### src/rtl/tone_scheduler.sv
`default_nettype none
// ============================================================================
// tone_scheduler: queues keypad presses and plays each one as a timed PWM tone
// Revision: 1.0
// ============================================================================
module tone_scheduler #(
    parameter int BASE_N      = 1000,
    parameter int STEP_N      = 100,
    parameter int TONE_CYCLES = 25000000,
    parameter int GAP_CYCLES  = 5000000,
    parameter int CNT_W       = 25,
    parameter int DEPTH       = 4
) (
    input  logic        clk,
    input  logic        rst,
    input  logic [3:0]  key_pos,
    input  logic        key_opr,
    output logic [11:0] n_freq,
    output logic        tone_en,
    output logic        reg_we,
    output logic [3:0]  reg_addr,
    output logic [2:0]  reg_data,
    output logic        busy,
    output logic        fifo_full,
    output logic        overflow
);

    localparam int                ADDR_W    = $clog2(DEPTH);
    localparam logic [ADDR_W:0]   FULL_CNT  = DEPTH[ADDR_W:0];
    localparam logic [CNT_W-1:0]  TONE_LAST = CNT_W'(TONE_CYCLES - 1);
    localparam logic [CNT_W-1:0]  GAP_LAST  = CNT_W'(GAP_CYCLES - 1);

    typedef enum logic [1:0] {
        S_IDLE = 2'd0,
        S_LOAD = 2'd1,
        S_PLAY = 2'd2,
        S_GAP  = 2'd3
    } state_t;

    state_t              state_q, state_d;
    logic [CNT_W-1:0]    cnt_q, cnt_d;
    logic                opr_q;
    logic [3:0]          mem_q [DEPTH];
    logic [ADDR_W-1:0]   wr_ptr_q, rd_ptr_q;
    logic [ADDR_W:0]     count_q;
    logic                overflow_q;
    logic [11:0]         n_freq_q, n_freq_d;
    logic [3:0]          reg_addr_q, reg_addr_d;
    logic [2:0]          reg_data_q;
    logic                tone_en_q, reg_we_q, busy_q;

    logic                w_push, w_pop, w_full, w_empty, w_accept;
    logic [3:0]          w_head;
    logic [11:0]         w_freq;

    assign w_push   = key_opr & ~opr_q;
    assign w_empty  = (count_q == '0);
    assign w_full   = (count_q == FULL_CNT);
    assign w_pop    = (state_q == S_LOAD);
    // A full FIFO still accepts a press when the head leaves in the same cycle
    assign w_accept = w_push & (~w_full | w_pop);
    assign w_head   = mem_q[rd_ptr_q];
    assign w_freq   = 12'(BASE_N) + 12'(STEP_N) * {8'd0, w_head};

    always_comb begin
        state_d    = state_q;
        cnt_d      = cnt_q;
        n_freq_d   = n_freq_q;
        reg_addr_d = reg_addr_q;
        case (state_q)
            S_IDLE: begin
                if (!w_empty) begin
                    state_d = S_LOAD;
                end
            end
            S_LOAD: begin
                state_d    = S_PLAY;
                cnt_d      = TONE_LAST;
                reg_addr_d = w_head;
                n_freq_d   = w_freq;
            end
            S_PLAY: begin
                if (cnt_q == '0) begin
                    state_d = S_GAP;
                    cnt_d   = GAP_LAST;
                end else begin
                    cnt_d = cnt_q - 1'b1;
                end
            end
            S_GAP: begin
                if (cnt_q == '0) begin
                    state_d = (!w_empty || w_push) ? S_LOAD : S_IDLE;
                end else begin
                    cnt_d = cnt_q - 1'b1;
                end
            end
            default: begin
                state_d = S_IDLE;
            end
        endcase
    end

    always_ff @(posedge clk or posedge rst) begin
        if (rst) begin
            state_q    <= S_IDLE;
            cnt_q      <= '0;
            opr_q      <= 1'b0;
            wr_ptr_q   <= '0;
            rd_ptr_q   <= '0;
            count_q    <= '0;
            overflow_q <= 1'b0;
            n_freq_q   <= 12'(BASE_N);
            reg_addr_q <= 4'd0;
            reg_data_q <= 3'd1;
            tone_en_q  <= 1'b0;
            reg_we_q   <= 1'b0;
            busy_q     <= 1'b0;
        end else begin
            state_q    <= state_d;
            cnt_q      <= cnt_d;
            opr_q      <= key_opr;
            n_freq_q   <= n_freq_d;
            reg_addr_q <= reg_addr_d;
            tone_en_q  <= (state_d == S_PLAY);
            reg_we_q   <= w_pop;
            busy_q     <= (state_d != S_IDLE);
            // Color code advances after each write and never takes the value 0
            if (reg_we_q) begin
                reg_data_q <= (reg_data_q == 3'd7) ? 3'd1 : reg_data_q + 3'd1;
            end
            if (w_accept) begin
                wr_ptr_q <= wr_ptr_q + 1'b1;
            end
            if (w_pop) begin
                rd_ptr_q <= rd_ptr_q + 1'b1;
            end
            if (w_accept && !w_pop) begin
                count_q <= count_q + 1'b1;
            end else if (!w_accept && w_pop) begin
                count_q <= count_q - 1'b1;
            end
            if (w_push && w_full && !w_pop) begin
                overflow_q <= 1'b1;
            end
        end
    end

    always_ff @(posedge clk) begin
        if (w_accept) begin
            mem_q[wr_ptr_q] <= key_pos;
        end
    end

    assign n_freq    = n_freq_q;
    assign tone_en   = tone_en_q;
    assign reg_we    = reg_we_q;
    assign reg_addr  = reg_addr_q;
    assign reg_data  = reg_data_q;
    assign busy      = busy_q;
    assign fifo_full = w_full;
    assign overflow  = overflow_q;

endmodule
`default_nettype wire

### config.mk
export PLATFORM = ihp-sg13g2
export DESIGN_NAME = tone_scheduler
export DESIGN_NICKNAME = d
export VERILOG_FILES = /design/src/rtl/tone_scheduler.sv
export SDC_FILE = /design/constraint.sdc
export NUM_CORES = 1
export LEC_CHECK = 0
export ABC_CLOCK_PERIOD_IN_PS = 3900
export BUFFER_PORTS_ARGS = -buffer_cell sg13g2_buf_4
export CAP_MARGIN = 20
export CELL_PAD_IN_SITES_DETAIL_PLACEMENT = 0
export CELL_PAD_IN_SITES_GLOBAL_PLACEMENT = 1
export CORE_MARGIN = 20
export CORE_UTILIZATION = 47
export CTS_CLUSTER_SIZE = 6
export DETAILED_ROUTE_END_ITERATION = 16
export PLACE_DENSITY = 0.83
export SETUP_SLACK_MARGIN = 0.02
export SKIP_CTS_REPAIR_TIMING = 1
export SLEW_MARGIN = 25
export SYNTH_ARGS = -nofsm -noshare
export SYNTH_HDL_FRONTEND = slang
export SYNTH_SLANG_ARGS = --single-unit
### constraint.sdc
create_clock -name clk -period 3.9 [get_ports clk]
set_clock_uncertainty 0.05 [all_clocks]
set_input_delay 0.78 -clock clk [delete_from_list [all_inputs] [get_ports clk]]
set_output_delay 0.78 -clock clk [all_outputs]
set_load 0.01 [all_outputs]
======== After elaboration in Yosys (flattened, before gate mapping) ========
Memory sizes are Yosys's and may differ from the RTL's.
Index checks and enable logic that the tools add are counted.
word-level totals
  register bits after elaboration ......... 58
  memory bits (writable) .................. 16
  output and inout bits ................... 24
  memories ................................ 1
operators by class
  add/sub/neg operators ................... 7
  multiply operators ...................... 1
  eq/ne operators ......................... 7
  muxes and demuxes ....................... 13
  bitwise operators ....................... 5
  reductions and logical operators ........ 15
memories
  memory  depth  width  rd ports  clocked after memory_dff  write ports  RTL line  RTL
  mem_q   4      4      1         0                         1            43        logic [3:0] mem_q [DEPTH];
operators by type and width
  operator                                             number
  case mux 25 bit (3 select lines)                     1
  2-to-1 mux 25 bit                                    2
  zero test 25 bit                                     1
  subtractor 25 x 1 -> 25 bit, second input constant   1
  adder 10 x 11 -> 12 bit, first input constant        1
  multiplier 5 x 4 -> 9 bit, first input constant      1
  2-to-1 mux 3 bit                                     3
  case mux 2 bit (4 select lines)                      1
  adder 3 x 1 -> 3 bit, second input constant          2
  equality test 2 bit, second input constant           3
  equality test 3 bit, second input constant           2
  2-to-1 mux 2 bit                                     3
  adder 2 x 1 -> 2 bit, second input constant          2
  logical AND 1 bit                                    4
  nonzero test 2 bit                                   2
  zero test 1 bit                                      3
  zero test 3 bit                                      1
  2-to-1 mux 1 bit                                     3
  nonzero test 3 bit                                   1
  subtractor 3 x 1 -> 3 bit, second input constant     1
  bitwise AND 1 bit                                    2
  equality test 2 x 1 -> 1 bit, second input constant  1
  zero test 2 bit                                      1
  != test 2 bit, second input constant                 1
  4 further kinds                                      5

======== Longest topological paths before layout ========
Gate-level depths: netlist of the first run.
  depth after elaboration ................. 8
  depth in mapped cells ................... 7

======== Worst setup path after synthesis of the first run ========
Ideal clock, no wire load.
  path kind ............................... input -> register
  start point ............................. in key_opr
  end point ............................... mem mem_q[0][0]
  setup time .............................. 122 ps
  arrival ................................. 1,558 ps
  path slack .............................. 2,170 ps
  stages on the path ...................... 4
  cells stage by stage .................... nor2b_1 nand2_1 nor3_1 mux2_1
on the way
  longest elaborated chain between the ends .. 4
ends and longest elaborated chain
  what                                    RTL line  RTL
  from (decl)                             17        input logic key_opr,
  bitwise AND 1 bit                       56        assign w_push = key_opr & ~opr_q;
  bitwise AND 1 bit                       61        assign w_accept = w_push & (~w_full | w_pop);
  2-to-1 mux 1 bit                        149       if (w_accept) begin
  2-to-1 mux 1 bit (implied by the code)  150       mem_q[wr_ptr_q] <= key_pos;
  to (decl)                               43
No other way between the ends.

======== Worst setup path after layout of the first run ========
  start point ............................. reg count_q[0]
  end point ............................... out fifo_full
on the way
  longest elaborated chain between the ends .. 1
ends and longest elaborated chain
  what                    RTL line  RTL
  from (decl)             45        logic [ADDR_W:0] count_q;
  from (signal assigned)  138       count_q <= count_q + 1'b1;
  from (signal assigned)  140       count_q <= count_q - 1'b1;
  equality test 3 bit     58        assign w_full = (count_q == FULL_CNT);
  to (decl)               24        output logic fifo_full,
No other way between the ends.

==> results.json, run 1 <==
{
  "run_status": "finished with violations",
  "failed_checks": "fanout limit",
  "grt_pass1_vias": 2903,
  "grt_pass1_wl_um": 17500,
  "clkSlewWorstSetupHoldPaths_ps": 30,
  "setup_tns_ps": 0,
  "overflow": 0,
  "ys.flop_type": "dfrbpq_1",
  "peakVddDrop_v": 0.00468,
  "ys_types": 34,
  "via_count": 2729,
  "cts_buffer_depth": 2,
  "ys_seq_elements": 71,
  "drive_gt1_share_pct": 12.2,
  "finalSetupViolations": 0,
  "start_kind": "flip-flop",
  "taps": 0,
  "ant_nets": 0,
  "htreeDepth": 4,
  "top_usage_layer": "Metal2",
  "cp_max_fo": 6,
  "required_ps": 3070,
  "io_pins": 31,
  "firstDrtPassIters": 4,
  "hold_ws_ps": 232,
  "crit_path_end_kind": "primary output",
  "period_needed_ps": 1750,
  "cts-root-buf": "buf_4",
  "synth_area_leader_cell": "dfrbpq_1",
  "grt_util_metal4_pct": 0.204,
  "clock_latency_ps": 330,
  "cts_tree": "done",
  "p_leak_nw": 404,
  "grt_antenna_before_repair": 0,
  "antennaDiodeCount": 0,
  "rows": 30,
  "wl_per_cell_um": 24.2,
  "fin_crit_sh_pct": 44.9,
  "start_util_pct": 49.1,
  "fp.dieArea_um2": 25000,
  "die_x_um": 158,
  "clock_sinks": 71,
  "synth_top_area_share_pct": 52.9,
  "synthesis.area_um2": 6570,
  "avgSynthCellArea_um2": 18.2,
  "drv_slew": 0,
  "worst_pin_slew_ps": 359,
  "max_freq_mhz": 571,
  "fp.coreArea_um2": 13400,
  "gp_congestion": 0.477,
  "syn_inst": 361,
  "finalWirelength_um": 10500,
  "cts_buffers": 17,
  "grt_max_degree": 17,
  "fin_nets": 436,
  "track_usage_pct": 6.13,
  "dp_hpwl_um": 8010,
  "hold_viol": 0,
  "die_height_um": 158,
  "yosysWarnings": 1,
  "io_buffer_count": 28,
  "relSlewSlack_pct": 85.7,
  "hp-class": "reg -> reg",
  "syn2layout_area_growth_pct": 15.0,
  "rsz0062_at_grt": "false",
  "vias_per_cell": 6.26,
  "power_density_nw_per_um2": 253,
  "cp.arrival_ps": 920,
  "worstSetupPathType": "reg -> out",
  "synth_area_leaders": "dfrbpq_1, mux2_1, o21ai_1, nand3_1, xnor2_1",
  "route.detailed.drc": 0,
  "drv.max_cap_violation_count": 0,
  "drv_fanout": 1,
  "drt-initial-drc-count": 101,
  "yosysSeqAreaShare_pct": 52.9,
  "grt_util_metal2_pct": 14.7,
  "globalRoutemetal3Util_pct": 10.2
}
-- flip-flops by register name, indices dropped and copies added (netlist names) --
| register | count |
|---|---|
| tone_en | 1 |
| state_q | 2 |
| reg_data | 3 |
| reg_we | 1 |
| reg_addr | 4 |
| overflow | 1 |
| busy | 1 |
| opr_q | 1 |
| count_q | 3 |
| rd_ptr_q | 2 |
| mem_q | 16 |
| wr_ptr_q | 2 |
| cnt_q | 25 |
| n_freq | 9 |
-- worst max-delay path, cell delays in order (launching register included) --
cell and delay, ps:
dfrbpq_1 220, nor2_1 120, nand2_1 100, inv_1 60, buf_4 100
-- cells by family after synthesis --
family	synth area share, %
simple gates	21.8
flops	52.9
xor+xnor	3.09
compound gates	9.24
buf+inv	4.03
mux	8.67
other cells	0.221
-- final cells by class --
cell class | instances | area [um^2]
Multi-Input combinational cell | 248 | 2820
Tie cell | 18 | 131
Timing Repair Buffer | 53 | 588
Clock buffer | 17 | 392
Sequential cell | 71 | 3480
Inverter | 20 | 109
Fill cell | 731 | 5830
Clock inverter | 9 | 49.0
-- cells in the mapped netlist, types with 2 or more instances --
master / n
nor3_2: 2
inv_1: 20
nand3b_1: 2
and4_1: 4
nor2b_1: 8
nand2_1: 25
buf_1: 17
a21o_1: 10
or3_1: 3
nor4_1: 6
a221oi_1: 2
nor3_1: 18
a22oi_1: 4
nand3_1: 21
a21oi_1: 15
nor2_1: 16
nand2b_1: 8
xnor2_1: 13
buf_2: 2
and2_1: 8
nand4_1: 7
or4_1: 7
or2_1: 4
dfrbpq_1: 71
mux2_1: 23
nor4_2: 5
mux4_1: 4
o21ai_1: 30
-- power breakdown --
part	switching, W	internal [W]
Clock	0.000198	0.000315
Combinational	0.000110	0.000133
Sequential	0.0000529	0.00111
Total	0.000361	0.00155
-- per-stage QoR --
step,area (um^2),worst slack [ps],instances,util (%),total power [W]
4_1_cts,7560,2140,436,56.5,0.00193
5_1_grt,7560,2070,436,56.5,0.00199
6_report,7560,2150,436,56.5,0.00192
3_3_place_gp,7120,1930,410,53.2,0.00141
2_1_floorplan,6690,1900,377,-,0.00135
3_5_place_dp,7120,1880,410,53.2,0.00141
-- cell usage in the layout, fill, tap and decap left out, types with 4 or more instances in the layout --
| master | n |
|---|---|
| dfrbpq_1 | 71 |
| o21ai_1 | 30 |
| inv_1 | 29 |
| buf_4 | 29 |
| nand2_1 | 25 |
| buf_1 | 25 |
| mux2_1 | 23 |
| nand3_1 | 21 |
| nor3_1 | 18 |
| nor2_1 | 16 |
| buf_8 | 16 |
| tiehi | 16 |
| a21oi_1 | 15 |
| xnor2_1 | 13 |
| a21o_1 | 10 |
| nor2b_1 | 8 |
| nand2b_1 | 8 |
| and2_1 | 8 |
| nand4_1 | 7 |
| or4_1 | 7 |
| nor4_1 | 6 |
| nor4_2 | 5 |
| mux4_1 | 4 |
| or2_1 | 4 |
| a22oi_1 | 4 |
| and4_1 | 4 |
-- final timing paths --
check | depth (start not counted) | to | startpoint | slack [ps]
setup / recovery | 4 | fifo_full | count_q[0] | 2150
hold / removal | 2 | n_freq[7] | n_freq[7] | 230
max in group asynchronous | 6 | reg_addr[1] | rst | 2250
setup reg to reg | 5 | cnt_q[23] | cnt_q[0] | 2200
min in group asynchronous | 3 | wr_ptr_q[1] | rst | 830
hold reg to reg | 2 | n_freq[7] | n_freq[7] | 230
-- per-layer routing --
metal | wire (um) | part of all wire, %
Metal5 | 0 | 0
Metal4 | 322 | 3.1
Metal3 | 4920 | 47
Metal2 | 5290 | 50
Power figures use the tool's default switching activity.
==> run 2, diff against run 1 <==
--- a/config.mk
+++ b/config.mk
@@ -5,16 +5,16 @@
 export SDC_FILE = /design/constraint.sdc
 export NUM_CORES = 1
 export LEC_CHECK = 0
-export ABC_CLOCK_PERIOD_IN_PS = 3900
+export ABC_CLOCK_PERIOD_IN_PS = 1500
 export BUFFER_PORTS_ARGS = -buffer_cell sg13g2_buf_4
 export CAP_MARGIN = 20
 export CELL_PAD_IN_SITES_DETAIL_PLACEMENT = 0
 export CELL_PAD_IN_SITES_GLOBAL_PLACEMENT = 1
 export CORE_MARGIN = 20
-export CORE_UTILIZATION = 47
+export CORE_UTILIZATION = 44
 export CTS_CLUSTER_SIZE = 6
 export DETAILED_ROUTE_END_ITERATION = 16
-export PLACE_DENSITY = 0.83
+export PLACE_DENSITY = 0.82
 export SETUP_SLACK_MARGIN = 0.02
 export SKIP_CTS_REPAIR_TIMING = 1
 export SLEW_MARGIN = 25
==> constraint.sdc (replaced) <==
create_clock -name clk -period 1.5 [get_ports clk]
set_clock_uncertainty 0.05 [all_clocks]
set_input_delay 0.3 -clock clk [delete_from_list [all_inputs] [get_ports clk]]
set_output_delay 0.3 -clock clk [all_outputs]
set_load 0.01 [all_outputs]
==> run 2 against run 1 <==
The flow still finishes with violations (fanout limit). Routed wire length is 8.7% higher. Via count up 8.1%. Critical path depth increased by 2. First-iteration DRC count is 65% higher. Design area rose by 4.0%. Largest power group unchanged. Largest cell class unchanged. Hold slack lost 110 ps. Sequential share of layout area decreased by 1.7 points.
==> results.json, run 2 (synthesis results as in run 1) <==
{
  "required_ps": 1670,
  "worst_pin_slew_ps": 306,
  "hold_depth": 2,
  "switchingPower_w": 0.000956,
  "cts_buffer_depth": 2,
  "mostFrequentLayoutCells": "dfrbpq_1, buf_1, o21ai_1, buf_4, inv_1",
  "fp.coreArea_um2": 14300,
  "dr_wl_metal3_um": 5430,
  "regArea_um2": 3480,
  "dp_hpwl_um": 8570,
  "path_buf_inv": 1,
  "clock_sinks": 71,
  "largest_register": "cnt_q",
  "reg2regPathDepth": 6,
  "final_util_pct": 55.0,
  "route.layer.metal2.wl_um": 5750,
  "drv.max_cap_violation_count": 0,
  "start_kind": "flip-flop",
  "overflow": 0,
  "nFillCells": 776,
  "swShare_pct": 19.1,
  "grt_pass1_wl_um": 18400,
  "place_ws_ps": 96.3,
  "largest_reg_flops": 25,
  "die_x_um": 162,
  "failed_checks": "fanout limit",
  "grt_max_degree": 17,
  "finalWirelength_um": 11400,
  "crit_start": "cnt_q[18]",
  "clkSlewWorstSetupHoldPaths_ps": 40,
  "combPwrFrac_pct": 13.4,
  "htreeDepth": 4,
  "ant_nets": 0,
  "metal4_wirelength_um": 269,
  "fp.dieArea_um2": 26300,
  "pwr-share-clk_pct": 26.8,
  "p_leak_nw": 448,
  "drive_gt1_share_pct": 13.4,
  "cp.depth": 6,
  "die_height_um": 162,
  "cts-root-buf": "buf_4",
  "finalInstanceArea_um2": 7860,
  "reg2reg_to": "cnt_q[3]",
  "period_needed_ps": 1400,
  "final.setup.worst_slack_ps": 98.0,
  "drt-initial-drc-count": 167,
  "critical_path.top_delay_family": "simple AND/OR/NAND/NOR gates",
  "via_count": 2949,
  "regToRegSetupSlack_ps": 100,
  "fin_nets": 471,
  "grt_antenna_before_repair": 0,
  "io_pins": 31,
  "wl_per_cell_um": 24.3,
  "crit_chain": "nor4_2 -> nand4_1 -> or4_1 -> buf_2 -> nand3_1 -> mux2_1",
  "syn2layout_area_growth_pct": 19.6,
  "post_dp_cell_area_um2": 7340,
  "drv_fanout": 1,
  "relSlewSlack_pct": 87.8,
  "finalPower_w": 0.00502,
  "endpoint": "cnt_q[3]",
  "cts_tree": "done",
  "run_status": "finished with violations",
  "cp.arrival_ps": 1570,
  "max_freq_mhz": 713,
  "start_util_pct": 46.0,
  "route.detailed.drc": 0,
  "finalSetupViolations": 0,
  "hold_viol": 0,
  "fin_crit_sh_pct": 93.5,
  "firstDrtPassIters": 4,
  "power_density_nw_per_um2": 638,
  "rsz0062_at_grt": "true",
  "vias_per_cell": 6.26,
  "slowest_delay_ps": 230,
  "worstSetupPathType": "reg -> reg",
  "crit_path_end_kind": "flip-flop",
  "gp_congestion": 0.488,
  "track_usage_pct": 6.14,
  "taps": 0,
  "seq_power_share_pct": 59.8,
  "clock_latency_ps": 330,
  "hp-class": "in -> reg",
  "io_buffer_count": 28,
  "antennaDiodeCount": 0,
  "peakVddDrop_v": 0.00832,
  "crit_slowest_cell": "nor4_2",
  "cp_max_fo": 7,
  "r2r-start": "cnt_q[18]",
  "mostFrequentLayoutCell": "dfrbpq_1",
  "cts_buffers": 17,
  "rows": 31,
  "multiInputGateArea_um2": 2820,
  "p_int_w": 0.00406,
  "grt_pass1_vias": 2965,
  "drv_slew": 0
}
run 2: cell types whose count changed in the layout (fill, tap and decap cells not counted), sizes merged:
cell	delta
buf	+34
dlygate4sd3	+1
run 2: area by class of cell:
class | count | area share (%)
clock buffers | 17 | 4.98
clock inverters | 9 | 0.623
inverters | 20 | 1.41
multi-input cells | 248 | 35.8
flip-flops and latches | 71 | 44.3
tie cells | 18 | 1.66
repair buffers | 88 | 11.3
run 2: how the worst min path moves through the flow:
stage,startpoint,endpoint
after floorplan,n_freq[5],n_freq[5]
after global placement,n_freq[5],n_freq[5]
after detailed placement,n_freq[6],n_freq[6]
after CTS,key_opr,opr_q
after global routing,key_pos[2],mem_q[2][2]
final,key_pos[2],mem_q[1][2]
run 2: worst register-to-register path: stages (launching register included):
cell and delay (ps):
dfrbpq_1 210, nor4_2 230, nand4_1 220, or4_1 230
buf_2 130, nand3_1 70, mux2_1 160
run 2: through the flow:
step           setup TNS, ps  cells  hold WS, ps
4_1_cts                    0    462        -7.72
3_3_place_gp               0    436          226
6_report                   0    471          118
5_1_grt                -3.50    471         86.8
2_1_floorplan              0    377          212
3_5_place_dp               0    436          228
run 2: layer usage:
layer | share of wire [%] | global-route usage [%] | vias to the layer above
Metal5 | 0 | 0 | -
Metal4 | 2.3 | 0 | 0
Metal3 | 47 | 10.3 | 55
Metal2 | 50 | 14.8 | 1350
Metal1 | - | - | 1544
run 2: power groups by stage:
stage / registers (W) / logic (W) / clock network, W
floorplan: 0.00299 / 0.000513 / 0
global placement: 0.00302 / 0.000632 / 0
detailed placement: 0.00303 / 0.000651 / 0
CTS: 0.00300 / 0.000656 / 0.00137
global route: 0.00302 / 0.000746 / 0.00145
finish: 0.00300 / 0.000670 / 0.00135
==> run 3, diff against run 2 <==
--- a/config.mk
+++ b/config.mk
@@ -15,6 +15,7 @@
 export CTS_CLUSTER_SIZE = 6
 export DETAILED_ROUTE_END_ITERATION = 16
 export PLACE_DENSITY = 0.82
+export RECOVER_POWER = 25
 export SETUP_SLACK_MARGIN = 0.02
 export SKIP_CTS_REPAIR_TIMING = 1
 export SLEW_MARGIN = 25
==> run 3 against run 2 <==
The run still ends with fanout limit unresolved. Power hardly changed. Hold slack worse by 0.63 ps. Clock power hardly changed. Routed wire length is 0.21% higher. Sequential cell count stayed put. Combinational power is 0.6% lower. Highest routed layer unchanged. Final cell count stayed put. Register-to-register slack hardly changed. First-iteration DRC count is 1.8% higher.
==> results.json, run 3 (synthesis results as in run 1) <==
{
  "peakVddDrop_v": 0.0101,
  "gp_congestion": 0.488,
  "start_util_pct": 46.0,
  "die_height_um": 162,
  "regArea_um2": 3480,
  "firstDrtPassIters": 4,
  "reg2regPathDepth": 7,
  "crit_path_end_kind": "flip-flop",
  "drive_gt1_share_pct": 12.3,
  "final_util_pct": 54.9,
  "largest_register": "cnt_q",
  "mostFrequentLayoutCells": "dfrbpq_1, buf_1, o21ai_1, inv_1, buf_4",
  "taps": 0,
  "wl_per_cell_um": 24.4,
  "clock_sinks": 71,
  "hold_depth": 2,
  "route.detailed.drc": 0,
  "r2r-start": "cnt_q[0]",
  "htreeDepth": 4,
  "mostFrequentLayoutCell": "dfrbpq_1",
  "power_density_nw_per_um2": 639,
  "hp-class": "in -> reg",
  "grt_pass1_vias": 2965,
  "finalPower_w": 0.00502,
  "finalWirelength_um": 11500,
  "cts_buffer_depth": 2,
  "p_leak_nw": 448,
  "drt-initial-drc-count": 170,
  "holdPathEnd": "mem_q[1][2]",
  "rows": 31,
  "finalSetupViolations": 0,
  "die_x_um": 162,
  "fp.dieArea_um2": 26300,
  "cts_buffers": 17,
  "drv_slew": 0,
  "cp.arrival_ps": 1580,
  "hold_viol": 0,
  "ant_nets": 0,
  "dp_hpwl_um": 8570,
  "regToRegSetupSlack_ps": 100,
  "period_needed_ps": 1420,
  "fin_crit_sh_pct": 94.5,
  "antennaDiodeCount": 0,
  "relSlewSlack_pct": 87.8,
  "io_pins": 31,
  "cts-root-buf": "buf_4",
  "io_buffer_count": 28,
  "rsz0062_at_grt": "true",
  "largest_reg_flops": 25,
  "grt_max_degree": 17,
  "reg2reg_to": "cnt_q[13]",
  "vias_per_cell": 6.24,
  "grt_pass1_wl_um": 18400,
  "failed_checks": "fanout limit",
  "cts_tree": "done",
  "required_ps": 1660,
  "max_freq_mhz": 705,
  "drv_fanout": 1,
  "track_usage_pct": 6.14,
  "clkSlewWorstSetupHoldPaths_ps": 30,
  "clock_latency_ps": 330,
  "worst_pin_slew_ps": 305,
  "fp.coreArea_um2": 14300,
  "fin_nets": 471,
  "syn2layout_area_growth_pct": 19.3,
  "run_status": "finished with violations",
  "drv.max_cap_violation_count": 0,
  "grt_antenna_before_repair": 0,
  "worstSetupPathType": "in -> reg",
  "hold_path_startpoint": "key_pos[2]",
  "multiInputGateArea_um2": 2820,
  "overflow": 0,
  "cp_max_fo": 4,
  "start_kind": "input port",
  "via_count": 2939,
  "nFillCells": 779
}
[run 3: routing by layer]
layer / share of wire [%] / vias to the layer above / global-route usage [%] / wire, um
Metal3: 47 / 42 / 10.3 / 5440
Metal2: 51 / 1356 / 14.8 / 5800
Metal5: 0 / - / 0 / 0
Metal4: 2.0 / 0 / 0 / 230
Metal1: - / 1541 / - / -
[run 3: through the flow]
| step | instance area [um^2] | std cells | setup TNS, ps | hold slack, ps | setup WS (ps) |
|---|---|---|---|---|---|
| floorplan | 6690 | 377 | 0 | 212 | 156 |
| global placement | 7340 | 436 | 0 | 226 | 106 |
| detailed placement | 7340 | 436 | 0 | 228 | 96.3 |
| CTS | 7790 | 462 | 0 | -7.72 | 82.4 |
| global route | 7840 | 471 | -3.50 | 86.8 | -3.50 |
| finish | 7840 | 471 | 0 | 118 | 81.9 |
[run 3: cell type report]
class,instances,area share [%]
Timing Repair Buffer,88,11.1
Tie cell,18,1.67
Multi-Input combinational cell,248,35.9
Clock inverter,9,0.625
Clock buffer,17,5.00
Inverter,20,1.39
Sequential cell,71,44.4
[run 3: critical path: stages]
cell           delay, ps
dlygate4sd3_1        340
dlygate4sd2_1        190
nor2b_1              150
and2_1               130
nand3_1              270
mux2_1               210
[run 3: power by group]
part	internal (W)	switching, W
Clock	0.000821	0.000527
Combinational	0.000360	0.000306
Sequential	0.00288	0.000125
Total	0.00406	0.000958
[run 3: worst max-delay path by stage]
stage / startpoint / end / slack (ps) / depth (start not counted)
after floorplan: cnt_q[0] / cnt_q[23] / 160 / 5
after global placement: cnt_q[18] / cnt_q[3] / 110 / 6
after detailed placement: rd_ptr_q[0] / n_freq[5] / 100 / 6
after CTS: rd_ptr_q[0] / n_freq[5] / 80 / 6
after global routing: cnt_q[0] / cnt_q[13] / -3 / 6
final: key_opr / mem_q[3][0] / 80 / 6
